**config.mk**
```make
export PLATFORM = asap7
export DESIGN_NAME = serial_adder_ctrl_flat
export DESIGN_NICKNAME = d
export VERILOG_FILES = /design/src/rtl/serial_adder_if.sv /design/src/rtl/serial_adder_ctrl.sv /design/src/flat_wrapper.sv
export SDC_FILE = /design/constraint.sdc
export NUM_CORES = 1
export LEC_CHECK = 0
export BUFFER_PORTS_ARGS = -buffer_cell BUFx2_ASAP7_75t_R
export CORE_UTILIZATION = 52
export CORNER = BC
export CTS_CLUSTER_SIZE = 14
export DETAILED_ROUTE_END_ITERATION = 6
export PLACE_DENSITY_LB_ADDON = 0.25
export SYNTH_ARGS = -nofsm -noshare
export SYNTH_HDL_FRONTEND = slang
export SYNTH_HIERARCHICAL = 1
export SYNTH_MINIMUM_KEEP_SIZE = 0
export SYNTH_SLANG_ARGS = --single-unit
```
**constraint.sdc**
```tcl
# times in ps, capacitances in fF
create_clock -name CLK -period 170 [get_ports CLK]
set_clock_uncertainty 15 [all_clocks]
set_input_delay 51 -clock CLK [delete_from_list [all_inputs] [get_ports CLK]]
set_output_delay 51 -clock CLK [all_outputs]
set_load 2 [all_outputs]
```
**src/rtl/serial_adder_if.sv**
```systemverilog
// Start/done handshake and operand/result bus of the bit-serial adder.
// The master issues the operation; the slave is the adder itself.
interface serial_adder_if #(
    parameter int WIDTH = 8
);
    logic             START;
    logic             SUB;
    logic [WIDTH-1:0] A;
    logic [WIDTH-1:0] B;
    logic             CIN;
    logic             BUSY;
    logic             DONE;
    logic [WIDTH-1:0] S;
    logic             COUT;
    logic             V;

    modport master (
        output START, SUB, A, B, CIN,
        input  BUSY, DONE, S, COUT, V
    );

    modport slave (
        input  START, SUB, A, B, CIN,
        output BUSY, DONE, S, COUT, V
    );
endinterface

```
**src/rtl/serial_adder_ctrl.sv**
```systemverilog
// Bit-serial add/subtract: one full-adder cell (two half adders plus an OR)
// is reused LSB first over WIDTH cycles under a small IDLE/RUN/FIN FSM.
module serial_adder_ha (
    input  logic a,
    input  logic b,
    output logic s,
    output logic c
);
    assign s = a ^ b;
    assign c = a & b;
endmodule

module serial_adder_ctrl #(
    parameter int WIDTH = 8
) (
    input  logic           CLK,
    input  logic           RST_N,
    serial_adder_if.slave  bus
);
    localparam int CW = (WIDTH > 2) ? $clog2(WIDTH) : 1;

    localparam logic [1:0] IDLE = 2'd0;
    localparam logic [1:0] RUN  = 2'd1;
    localparam logic [1:0] FIN  = 2'd2;

    logic [1:0]       state;
    logic [WIDTH-1:0] a_sh;
    logic [WIDTH-1:0] b_sh;
    logic [WIDTH-2:0] res_sh;
    logic             carry;
    logic [CW-1:0]    cnt;

    logic             ha0_s;
    logic             ha0_c;
    logic             sum_bit;
    logic             ha1_c;
    logic             carry_nxt;
    logic [WIDTH-1:0] res_nxt;
    logic             last_bit;
    logic             accept;

    serial_adder_ha u_ha0 (.a(a_sh[0]), .b(b_sh[0]), .s(ha0_s),   .c(ha0_c));
    serial_adder_ha u_ha1 (.a(ha0_s),   .b(carry),   .s(sum_bit), .c(ha1_c));

    assign carry_nxt = ha0_c | ha1_c;
    // Low WIDTH-1 result bits live in res_sh; the new sum bit enters at the MSB.
    assign res_nxt   = {sum_bit, res_sh};
    assign last_bit  = (cnt == CW'(WIDTH - 1));
    assign accept    = bus.START && (state == IDLE || state == FIN);

    assign bus.BUSY  = (state == RUN);
    assign bus.DONE  = (state == FIN);

    always_ff @(posedge CLK or negedge RST_N) begin
        if (!RST_N) begin
            state  <= IDLE;
            a_sh   <= '0;
            b_sh   <= '0;
            res_sh <= '0;
            carry  <= 1'b0;
            cnt    <= '0;
            bus.S    <= '0;
            bus.COUT <= 1'b0;
            bus.V    <= 1'b0;
        end else begin
            case (state)
                RUN: begin
                    a_sh   <= a_sh >> 1;
                    b_sh   <= b_sh >> 1;
                    res_sh <= res_nxt[WIDTH-1:1];
                    carry  <= carry_nxt;
                    cnt    <= cnt + CW'(1);
                    if (last_bit) begin
                        // carry still holds the carry into the MSB at this edge
                        state    <= FIN;
                        bus.S    <= res_nxt;
                        bus.COUT <= carry_nxt;
                        bus.V    <= carry ^ carry_nxt;
                    end
                end
                IDLE, FIN: begin
                    if (accept) begin
                        state <= RUN;
                        a_sh  <= bus.A;
                        b_sh  <= bus.SUB ? ~bus.B : bus.B;
                        carry <= bus.SUB ? 1'b1 : bus.CIN;
                        cnt   <= '0;
                    end else begin
                        state <= IDLE;
                    end
                end
                default: state <= IDLE;
            endcase
        end
    end
endmodule

```
**src/flat_wrapper.sv**
```systemverilog
// flat-port wrapper written by rule: the top's interface ports become plain ports
module serial_adder_ctrl_flat 
#(
    parameter int WIDTH = 8
)
  (CLK, RST_N, bus_START, bus_SUB, bus_A, bus_B, bus_CIN, bus_BUSY, bus_DONE, bus_S, bus_COUT, bus_V);
  serial_adder_if #(.WIDTH(WIDTH)) bus_i ();
  input  logic CLK;
  input  logic RST_N;
  input wire logic [$bits(bus_i.START)-1:0] bus_START;
  input wire logic [$bits(bus_i.SUB)-1:0] bus_SUB;
  input wire logic [$bits(bus_i.A)-1:0] bus_A;
  input wire logic [$bits(bus_i.B)-1:0] bus_B;
  input wire logic [$bits(bus_i.CIN)-1:0] bus_CIN;
  output wire logic [$bits(bus_i.BUSY)-1:0] bus_BUSY;
  output wire logic [$bits(bus_i.DONE)-1:0] bus_DONE;
  output wire logic [$bits(bus_i.S)-1:0] bus_S;
  output wire logic [$bits(bus_i.COUT)-1:0] bus_COUT;
  output wire logic [$bits(bus_i.V)-1:0] bus_V;
  assign bus_i.START = bus_START;
  assign bus_i.SUB = bus_SUB;
  assign bus_i.A = bus_A;
  assign bus_i.B = bus_B;
  assign bus_i.CIN = bus_CIN;
  assign bus_BUSY = bus_i.BUSY;
  assign bus_DONE = bus_i.DONE;
  assign bus_S = bus_i.S;
  assign bus_COUT = bus_i.COUT;
  assign bus_V = bus_i.V;
  serial_adder_ctrl #(.WIDTH(WIDTH)) u_core (.CLK(CLK), .RST_N(RST_N), .bus(bus_i));
endmodule
```
==> flow_summary.json, run 1 <==
{
  "status": "complete, but fails checks",
  "violations": "negative setup slack",
  "yosys_most_used_dff": "DFFASRHQNx1",
  "cts_hold_buf": 0,
  "die_y_um": 9.61,
  "final_max_slew_viol_count": 0,
  "htreeDepth": 2,
  "hpwl_um": 376,
  "clk_pin_slew_ps": 27,
  "die_w_um": 9.61,
  "start_util": 0.546,
  "synth_area_sq_um": 30.1,
  "synth_common_cells": "DFFASRHQNx1 (39), INVx1 (29), AOI21x1 (21)",
  "worstHoldPathType": "primary input to asynchronous set/reset pin",
  "max_stage_delay_ps": 54,
  "min_period_over_period": 1.21,
  "cpMostUsedCell": "INVx2",
  "yosys.area.top_type_share": 0.491,
  "fmax_ghz": 4.88,
  "fin_hold_ws_ps": 2.31,
  "crit_chain": "INVx2, NAND2x2, INVx2, BUFx3",
  "synth_cell_types": 28,
  "synth_compound_area_frac": 0.246,
  "yosys_warnings": 35,
  "cts_made_buffers": 5,
  "synthAdderAreaFrac": 0,
  "drive_gt1_frac": 0.409,
  "ys_top_cells_by_area": "DFFASRHQNx1 (49%), AOI21x1 (8.1%), XOR2x2 (4.3%)",
  "endpoint_kind": "output port",
  "synth.ff_latch_count": 39,
  "worstMarginPinSlew_ps": 62.8,
  "max-slew-margin-rel": 0.804,
  "crit_arrival_ps": 139,
  "avgRoutedWirePerCell_um": 1.53,
  "synth_comb_area_leader": "compound AO/OA/AOI/OAI gates",
  "routed_wirelength_um": 553,
  "crit_type": "flip-flop to output port",
  "area_growth_pct": 34.5,
  "ys_seq_area_frac": 0.491,
  "first_iter_violations": 44,
  "cts_tree": "built",
  "ant_nets": 0,
  "dp.cells": 330,
  "setup_violations": 32,
  "synth-simple-area-share": 0.119,
  "fin_ws_ps": -34.9,
  "synth.most_common_cell": "DFFASRHQNx1",
  "synthCells": 199,
  "place_congestion": 0.514,
  "io_buffers": 32,
  "core_sq_um": 55.1,
  "powerDensity_nw_per_um2": 54700,
  "rsz0062_at_grt": "yes",
  "grt_use_total": 0.0776,
  "insertion_delay_ps": 39,
  "synthXorXnorAreaFrac": 0.0543,
  "crit_required_ps": 104,
  "stdcell_area_sq_um": 40.5,
  "cts_sinks": 39,
  "clock-root-buffer": "BUFx2",
  "first_global_vias": 2064,
  "nets": 328,
  "grt_start_max_net_pins": 40,
  "place_ws_ps": -2.68,
  "firstDrtPassIters": 3,
  "yosysTopAreaCell": "DFFASRHQNx1",
  "place_area_sq_um": 36.7,
  "dieArea_sq_um": 92.3,
  "drv_cap": 0,
  "finalHoldViolations": 0,
  "grt_pass1_wl_um": 897,
  "async_reset_ff_frac": 1.00,
  "avgSynthCellArea_sq_um": 0.151,
  "fin_cells": 362,
  "routed-via-count": 2252,
  "fin_crit_ps": 205,
  "ir_worst_vdd_uv": 11600,
  "start_kind": "flip-flop",
  "cp_max_fo": 3,
  "clock_path_buffers": 2,
  "drc_errors": 0,
  "p_leak_uw": 0.0212,
  "antennaDiodeCount": 0,
  "overflow": 0,
  "slowest_stage": "DFFASRHQNx1",
  "ios": 33,
  "row_count": 27,
  "final_util": 0.735,
  "viasPerCell": 6.22
}
[area by class of cell]
cell class	count	area, sq um
Sequential cell	39	14.8
Fill cell	279	14.6
Multi-Input combinational cell	115	13.0
Timing Repair Buffer	77	7.19
Tie cell	39	1.71
Tap cell	54	1.57
Inverter	30	1.43
Clock buffer	7	0.773
Clock inverter	1	0.0729
[layout by cell type, fill, tap and decap left out, types with 2 or more instances in the layout]
cell / n
BUFx3: 44
XOR2x2: 8
AND3x1: 8
XOR2x1: 2
AND2x2: 3
OA21x2: 10
BUFx2: 26
TIEHIx1: 39
OA211x2: 8
AND2x4: 2
AND4x1: 8
BUFx4f: 2
AO32x1: 10
DFFASRHQNx1: 39
AOI21x1: 21
INVx1: 25
BUFx6f: 9
NAND2x2: 2
NAND2x1: 7
OR3x1: 3
AO21x1: 14
INVx2: 4
[critical path, delay by kind of cell, from the launching register on]
family | cells | cell delay, ps
buf+inv | 3 | 33
flops | 1 | 54
simple gates | 1 | 12
[metal layers]
metal | global-route usage | routed length [um] | vias up
M7 | 0 | 0 | -
M3 | 0.158 | 284 | 149
M2 | 0.167 | 188 | 1224
M6 | 0 | 0 | 0
M4 | 0.0310 | 64 | 18
M5 | 0.0233 | 16 | 0
M1 | - | - | 861
[final timing paths]
| check | slack [ps] | cells past startpoint | to | startpoint |
|---|---|---|---|---|
| worst max-delay path | -35 | 4 | bus_BUSY | u_core/state[0]$_DFFE_PN0P_ |
| worst min-delay path | 2 | 2 | u_core/a_sh[6]$_DFFE_PN0P_ | RST_N |
| worst max register to register | -10 | 6 | u_core/a_sh[6]$_DFFE_PN0P_ | u_core/state[0]$_DFFE_PN0P_ |
| worst min register to register | 24 | 1 | u_core/res_sh[0]$_DFFE_PN0P_ | u_core/res_sh[0]$_DFFE_PN0P_ |
| max in group asynchronous | 114 | 2 | u_core/bus.V$_DFFE_PN0P_ | RST_N |
| min in group CLK | 9 | 2 | u_core/a_sh[7]$_DFFE_PN0P_ | bus_A[7] |
[power breakdown]
group / leakage (uW) / switching [uW] / internal, uW
Clock: 0.000647 / 117 / 109
Sequential: 0.00459 / 99.7 / 596
Combinational: 0.0160 / 588 / 704
[cells by family after synthesis]
family | after synthesis
buffers and inverters | 45
XOR/XNOR | 10
other | 1
AO/OA/AOI/OAI | 66
AND/OR/NAND/NOR | 38
flip-flops | 39
[registers in the layout, summed over array words and instances, names as in the netlist, 2 cells and up]
signal / flops
u_core/res_sh: 7
u_core/b_sh: 8
u_core/a_sh: 8
u_core/state: 2
u_core/bus.S: 8
u_core/cnt: 3
[per-stage QoR]
| step | power [uW] | TNS [ps] |
|---|---|---|
| 6_report | 2210 | -219 |
| 5_1_grt | 2280 | -322 |
| 4_1_cts | 2140 | -221 |
| 3_5_place_dp | 1780 | -3.28 |
| 3_3_place_gp | 1770 | 0 |
| 2_1_floorplan | 1570 | -17.8 |
[timing repair]
item / 4_1_cts / 5_1_grt
resized for setup: 28 / 7
cloned: 1 / 2
setup buffers: 14 / 9
pin swaps: 6 / 1
setup endpoints to repair: 18 / 46
No activity file was read; power rests on OpenSTA's default activity.
==> inputs of run 2 (changes only) <==
REMOVE_ABC_BUFFERS = 1   (was unset)
==> flow_summary.json, run 2 (synthesized netlist as in run 1, its figures left out) <==
{
  "status": "complete, but fails checks",
  "violations": "negative setup slack",
  "nets": 324,
  "io_buffers": 32,
  "viasPerCell": 6.18,
  "row_count": 27,
  "grt_use_total": 0.0771,
  "firstDrtPassIters": 2,
  "drv_cap": 0,
  "r2r-start": "u_core/state[0]$_DFFE_PN0P_",
  "dieArea_sq_um": 92.3,
  "layout_common_cells": "BUFx3 (43), DFFASRHQNx1 (39), TIEHIx1 (39)",
  "final_max_slew_viol_count": 0,
  "grt_start_max_net_pins": 40,
  "stdcell_area_sq_um": 39.8,
  "antennaDiodeCount": 0,
  "reg2reg_slack_ps": -8,
  "core_sq_um": 55.1,
  "insertion_delay_ps": 38,
  "top_regs": "u_core/a_sh: 8 flops, u_core/b_sh: 8 flops, u_core/bus.S: 8 flops",
  "clk_pin_slew_ps": 25,
  "start_util": 0.546,
  "final_common_cell": "BUFx3",
  "routed_wirelength_um": 547,
  "crit_arrival_ps": 137,
  "ant_nets": 0,
  "endpoint": "bus_DONE",
  "ir_worst_vdd_uv": 12700,
  "cts_made_buffers": 5,
  "crit_type": "flip-flop to output port",
  "r2r_end": "u_core/a_sh[0]$_DFFE_PN0P_",
  "cp_max_fo": 2,
  "p_leak_uw": 0.0204,
  "die_y_um": 9.61,
  "drc_errors": 0,
  "drive_gt1_frac": 0.396,
  "place_area_sq_um": 36.8,
  "final_util": 0.722,
  "total_power_uw": 2170,
  "setup_tns_ps": -167,
  "clock_path_buffers": 2,
  "avgRoutedWirePerCell_um": 1.53,
  "fin_crit_ps": 203,
  "overflow": 0,
  "r2r_cells": 6,
  "area_growth_pct": 32.3,
  "cts_sinks": 39,
  "endpoint_kind": "output port",
  "place_congestion": 0.535,
  "max-slew-margin-rel": 0.816,
  "setup_violations": 31,
  "first_iter_violations": 21,
  "min_period_over_period": 1.19,
  "die_w_um": 9.61,
  "fmax_ghz": 4.93,
  "htreeDepth": 2,
  "worstHoldPathType": "primary input to asynchronous set/reset pin",
  "finalHoldViolations": 0,
  "first_global_vias": 2038,
  "clock-root-buffer": "BUFx2",
  "powerDensity_nw_per_um2": 54400,
  "startpoint": "u_core/state[0]$_DFFE_PN0P_",
  "cts_tree": "built",
  "start_kind": "flip-flop",
  "crit_required_ps": 104,
  "hpwl_um": 383,
  "fin_hold_ws_ps": 5.21,
  "fin_ws_ps": -33.0,
  "rsz0062_at_grt": "yes",
  "grt_pass1_wl_um": 900,
  "ios": 33,
  "worstMarginPinSlew_ps": 58.9,
  "routed-via-count": 2206
}
run 2: cell count changes in the layout (fill, tap and decap cells not counted):
cell / previous run / this run
INVx3: 1 / 0
BUFx3: 44 / 43
BUFx6f: 9 / 6
AND2x2: 3 / 4
INVx2: 4 / 3
AND2x4: 2 / 1
INVx1: 25 / 26
run 2: cell type report:
class	instances	area (sq um)
inverter	30	1.41
multi-input combinational	115	12.9
sequential	39	14.8
tap	54	1.57
fill	309	15.3
clock buffer	7	0.773
tie	39	1.71
timing repair buffer	73	6.66
run 2: what timing repair did:
action | in CTS | in global routing
cloned | 0 | 2
endpoints found under the setup margin | 14 | 41
pin swaps | 6 | 2
setup buffers | 11 | 5
hold buffers | 0 | 0
resized for setup | 21 | 4
run 2: per-stage QoR:
step / cells / worst slack [ps]
after floorplan: 222 / -160
after global placement: 332 / 2.72
after detailed placement: 332 / -0.104
after CTS: 350 / -34.0
after global routing: 357 / -38.4
final: 357 / -33.0
run 2: where the power goes:
group | leakage, uW | total (uW) | internal (uW) | switching (uW)
sequential | 0.00459 | 691 | 596 | 95.7
clock | 0.000598 | 213 | 106 | 107
combinational | 0.0152 | 1260 | 680 | 582
run 2: critical path: stages, from the launching register on:
cell,delay (ps)
DFFASRHQNx1,52
BUFx6f,18
AND2x2,14
BUFx2,15
run 2: per-layer routing:
metal,share of wire,track usage,up-vias,routed length (um)
M1,-,-,852,-
M2,0.34,0.174,1208,187
M3,0.52,0.153,124,286
M4,0.10,0.0260,22,57
M5,0.029,0.0243,0,16
M6,0,0,0,0
M7,0,0,-,0
run 2: worst min-delay path by stage:
stage / to / start / cells past startpoint / slack [ps]
3_5_place_dp: u_core/res_sh[0]$_DFFE_PN0P_ / u_core/res_sh[0]$_DFFE_PN0P_ / 1 / 24
3_3_place_gp: u_core/res_sh[0]$_DFFE_PN0P_ / u_core/res_sh[0]$_DFFE_PN0P_ / 1 / 23
4_1_cts: u_core/a_sh[7]$_DFFE_PN0P_ / bus_A[7] / 2 / 9
5_1_grt: u_core/bus.S[0]$_DFFE_PN0P_ / RST_N / 2 / 7
2_1_floorplan: u_core/a_sh[0]$_DFFE_PN0P_ / RST_N / 0 / 19
6_report: u_core/bus.S[1]$_DFFE_PN0P_ / RST_N / 2 / 5
==> inputs of run 3 (changes only) <==
CAP_MARGIN = 20   (was unset)
CELL_PAD_IN_SITES_DETAIL_PLACEMENT = 1   (was unset)
CELL_PAD_IN_SITES_GLOBAL_PLACEMENT = 1   (was unset)
CORE_UTILIZATION = 42   (was 52)
==> flow_summary.json, run 3 (synthesized netlist as in run 1, its figures left out) <==
{
  "status": "complete, but fails checks",
  "violations": "negative setup slack",
  "final_max_slew_viol_count": 0,
  "avgRoutedWirePerCell_um": 1.61,
  "cts_sinks": 39,
  "start_util": 0.427,
  "r2r_end": "u_core/a_sh[0]$_DFFE_PN0P_",
  "first_iter_violations": 35,
  "endpoint_kind": "output port",
  "p_leak_uw": 0.0209,
  "r2r_cells": 5,
  "total_power_uw": 2180,
  "cpMostUsedCell": "BUFx3",
  "drv_cap": 0,
  "grt_use_total": 0.0682,
  "clk_pin_slew_ps": 30,
  "overflow": 0,
  "slowest_stage": "DFFASRHQNx1",
  "routed-via-count": 2201,
  "reg2reg_slack_ps": -15,
  "crit_type": "flip-flop to output port",
  "drc_errors": 0,
  "start_kind": "flip-flop",
  "drive_gt1_frac": 0.403,
  "clock_path_buffers": 2,
  "crit_arrival_ps": 139,
  "place_congestion": 0.504,
  "fin_crit_ps": 205,
  "first_global_vias": 2115,
  "htreeDepth": 2,
  "worstHoldPathType": "primary input to asynchronous set/reset pin",
  "ant_nets": 0,
  "max_stage_delay_ps": 50,
  "final_util": 0.572,
  "place_ws_ps": 1.00,
  "rsz0062_at_grt": "yes",
  "hpwl_um": 395,
  "final_common_cell": "BUFx3",
  "dieArea_sq_um": 109,
  "firstDrtPassIters": 4,
  "viasPerCell": 6.03,
  "io_buffers": 32,
  "routed_wirelength_um": 588,
  "finalHoldViolations": 0,
  "insertion_delay_ps": 40,
  "top_regs": "u_core/a_sh: 8 flops, u_core/b_sh: 8 flops, u_core/bus.S: 8 flops",
  "core_sq_um": 70.5,
  "crit_chain": "BUFx3, NAND2x2, INVx2, BUFx3",
  "fin_ws_ps": -35.1,
  "fin_cells": 365,
  "die_w_um": 10.5,
  "max-slew-margin-rel": 0.820,
  "powerDensity_nw_per_um2": 54100,
  "crit_required_ps": 104,
  "cts_tree": "built",
  "ios": 33,
  "startpoint": "u_core/state[1]$_DFFE_PN0P_",
  "die_y_um": 10.5,
  "cp_max_fo": 2,
  "nets": 323,
  "setup_violations": 38,
  "ir_worst_vdd_uv": 10700,
  "fmax_ghz": 4.88,
  "area_growth_pct": 33.9,
  "grt_start_max_net_pins": 40,
  "worstMarginPinSlew_ps": 57.5,
  "antennaDiodeCount": 0,
  "dp.cells": 341,
  "min_period_over_period": 1.21,
  "cts_made_buffers": 5,
  "row_count": 31,
  "clock-root-buffer": "BUFx2",
  "layout_common_cells": "BUFx3 (41), DFFASRHQNx1 (39), TIEHIx1 (39)",
  "r2r-start": "u_core/state[1]$_DFFE_PN0P_",
  "grt_pass1_wl_um": 953
}
## run 3: area by class of cell
cell class / instances / area, sq um
clock inverters: 2 / 0.175
well taps: 62 / 1.81
repair buffers: 72 / 6.77
clock buffers: 6 / 0.598
tie cells: 39 / 1.71
fillers: 519 / 30.2
multi-input cells: 115 / 13.0
flip-flops and latches: 39 / 14.8
inverters: 30 / 1.43
## run 3: per-stage QoR
step           setup TNS, ps  area (sq um)  hold slack, ps
2_1_floorplan          -3944          30.5            19.1
3_3_place_gp               0          37.3            23.7
3_5_place_dp               0          37.3            24.1
4_1_cts                 -233          39.6            4.76
5_1_grt                 -430          40.3            2.53
6_report                -281          40.3            2.00
## run 3: where the power goes
group / switching, uW / leakage [uW] / internal, uW / total [uW]
combinational: 584 / 0.0157 / 688 / 1270
sequential: 96.1 / 0.00459 / 596 / 692
clock: 126 / 0.000576 / 88.4 / 215
## run 3: how the worst max path moves through the flow
stage                     slack (ps)  cells after the start                  endpoint
after floorplan                 -160                      3                  bus_BUSY
after global placement             3                      6  u_core/bus.V$_DFFE_PN0P_
after detailed placement           1                      6  u_core/bus.V$_DFFE_PN0P_
after CTS                        -37                      4                  bus_BUSY
after global routing             -41                      4                  bus_BUSY
final                            -35                      4                  bus_BUSY
## run 3: layer usage
metal	vias to the layer above	GRT usage	part of all wire	wire length (um)
M4	29	0.0257	0.068	40
M2	1224	0.143	0.38	224
M5	0	0.0256	0.041	24
M1	852	-	-	-
M3	96	0.139	0.51	299
M6	0	0	0	0
M7	-	0	0	0
## run 3: worst max-delay path, delay by kind of cell, from the launching register on
family | cells | cell delay [ps]
buf+inv | 3 | 39
flops | 1 | 50
simple gates | 1 | 9
## run 3: repair_timing
action	4_1_cts	5_1_grt
pin swaps	7	12
setup endpoints to repair	14	41
setup buffers	12	4
hold buffers	0	0
cloned	0	2
resized for setup	22	12
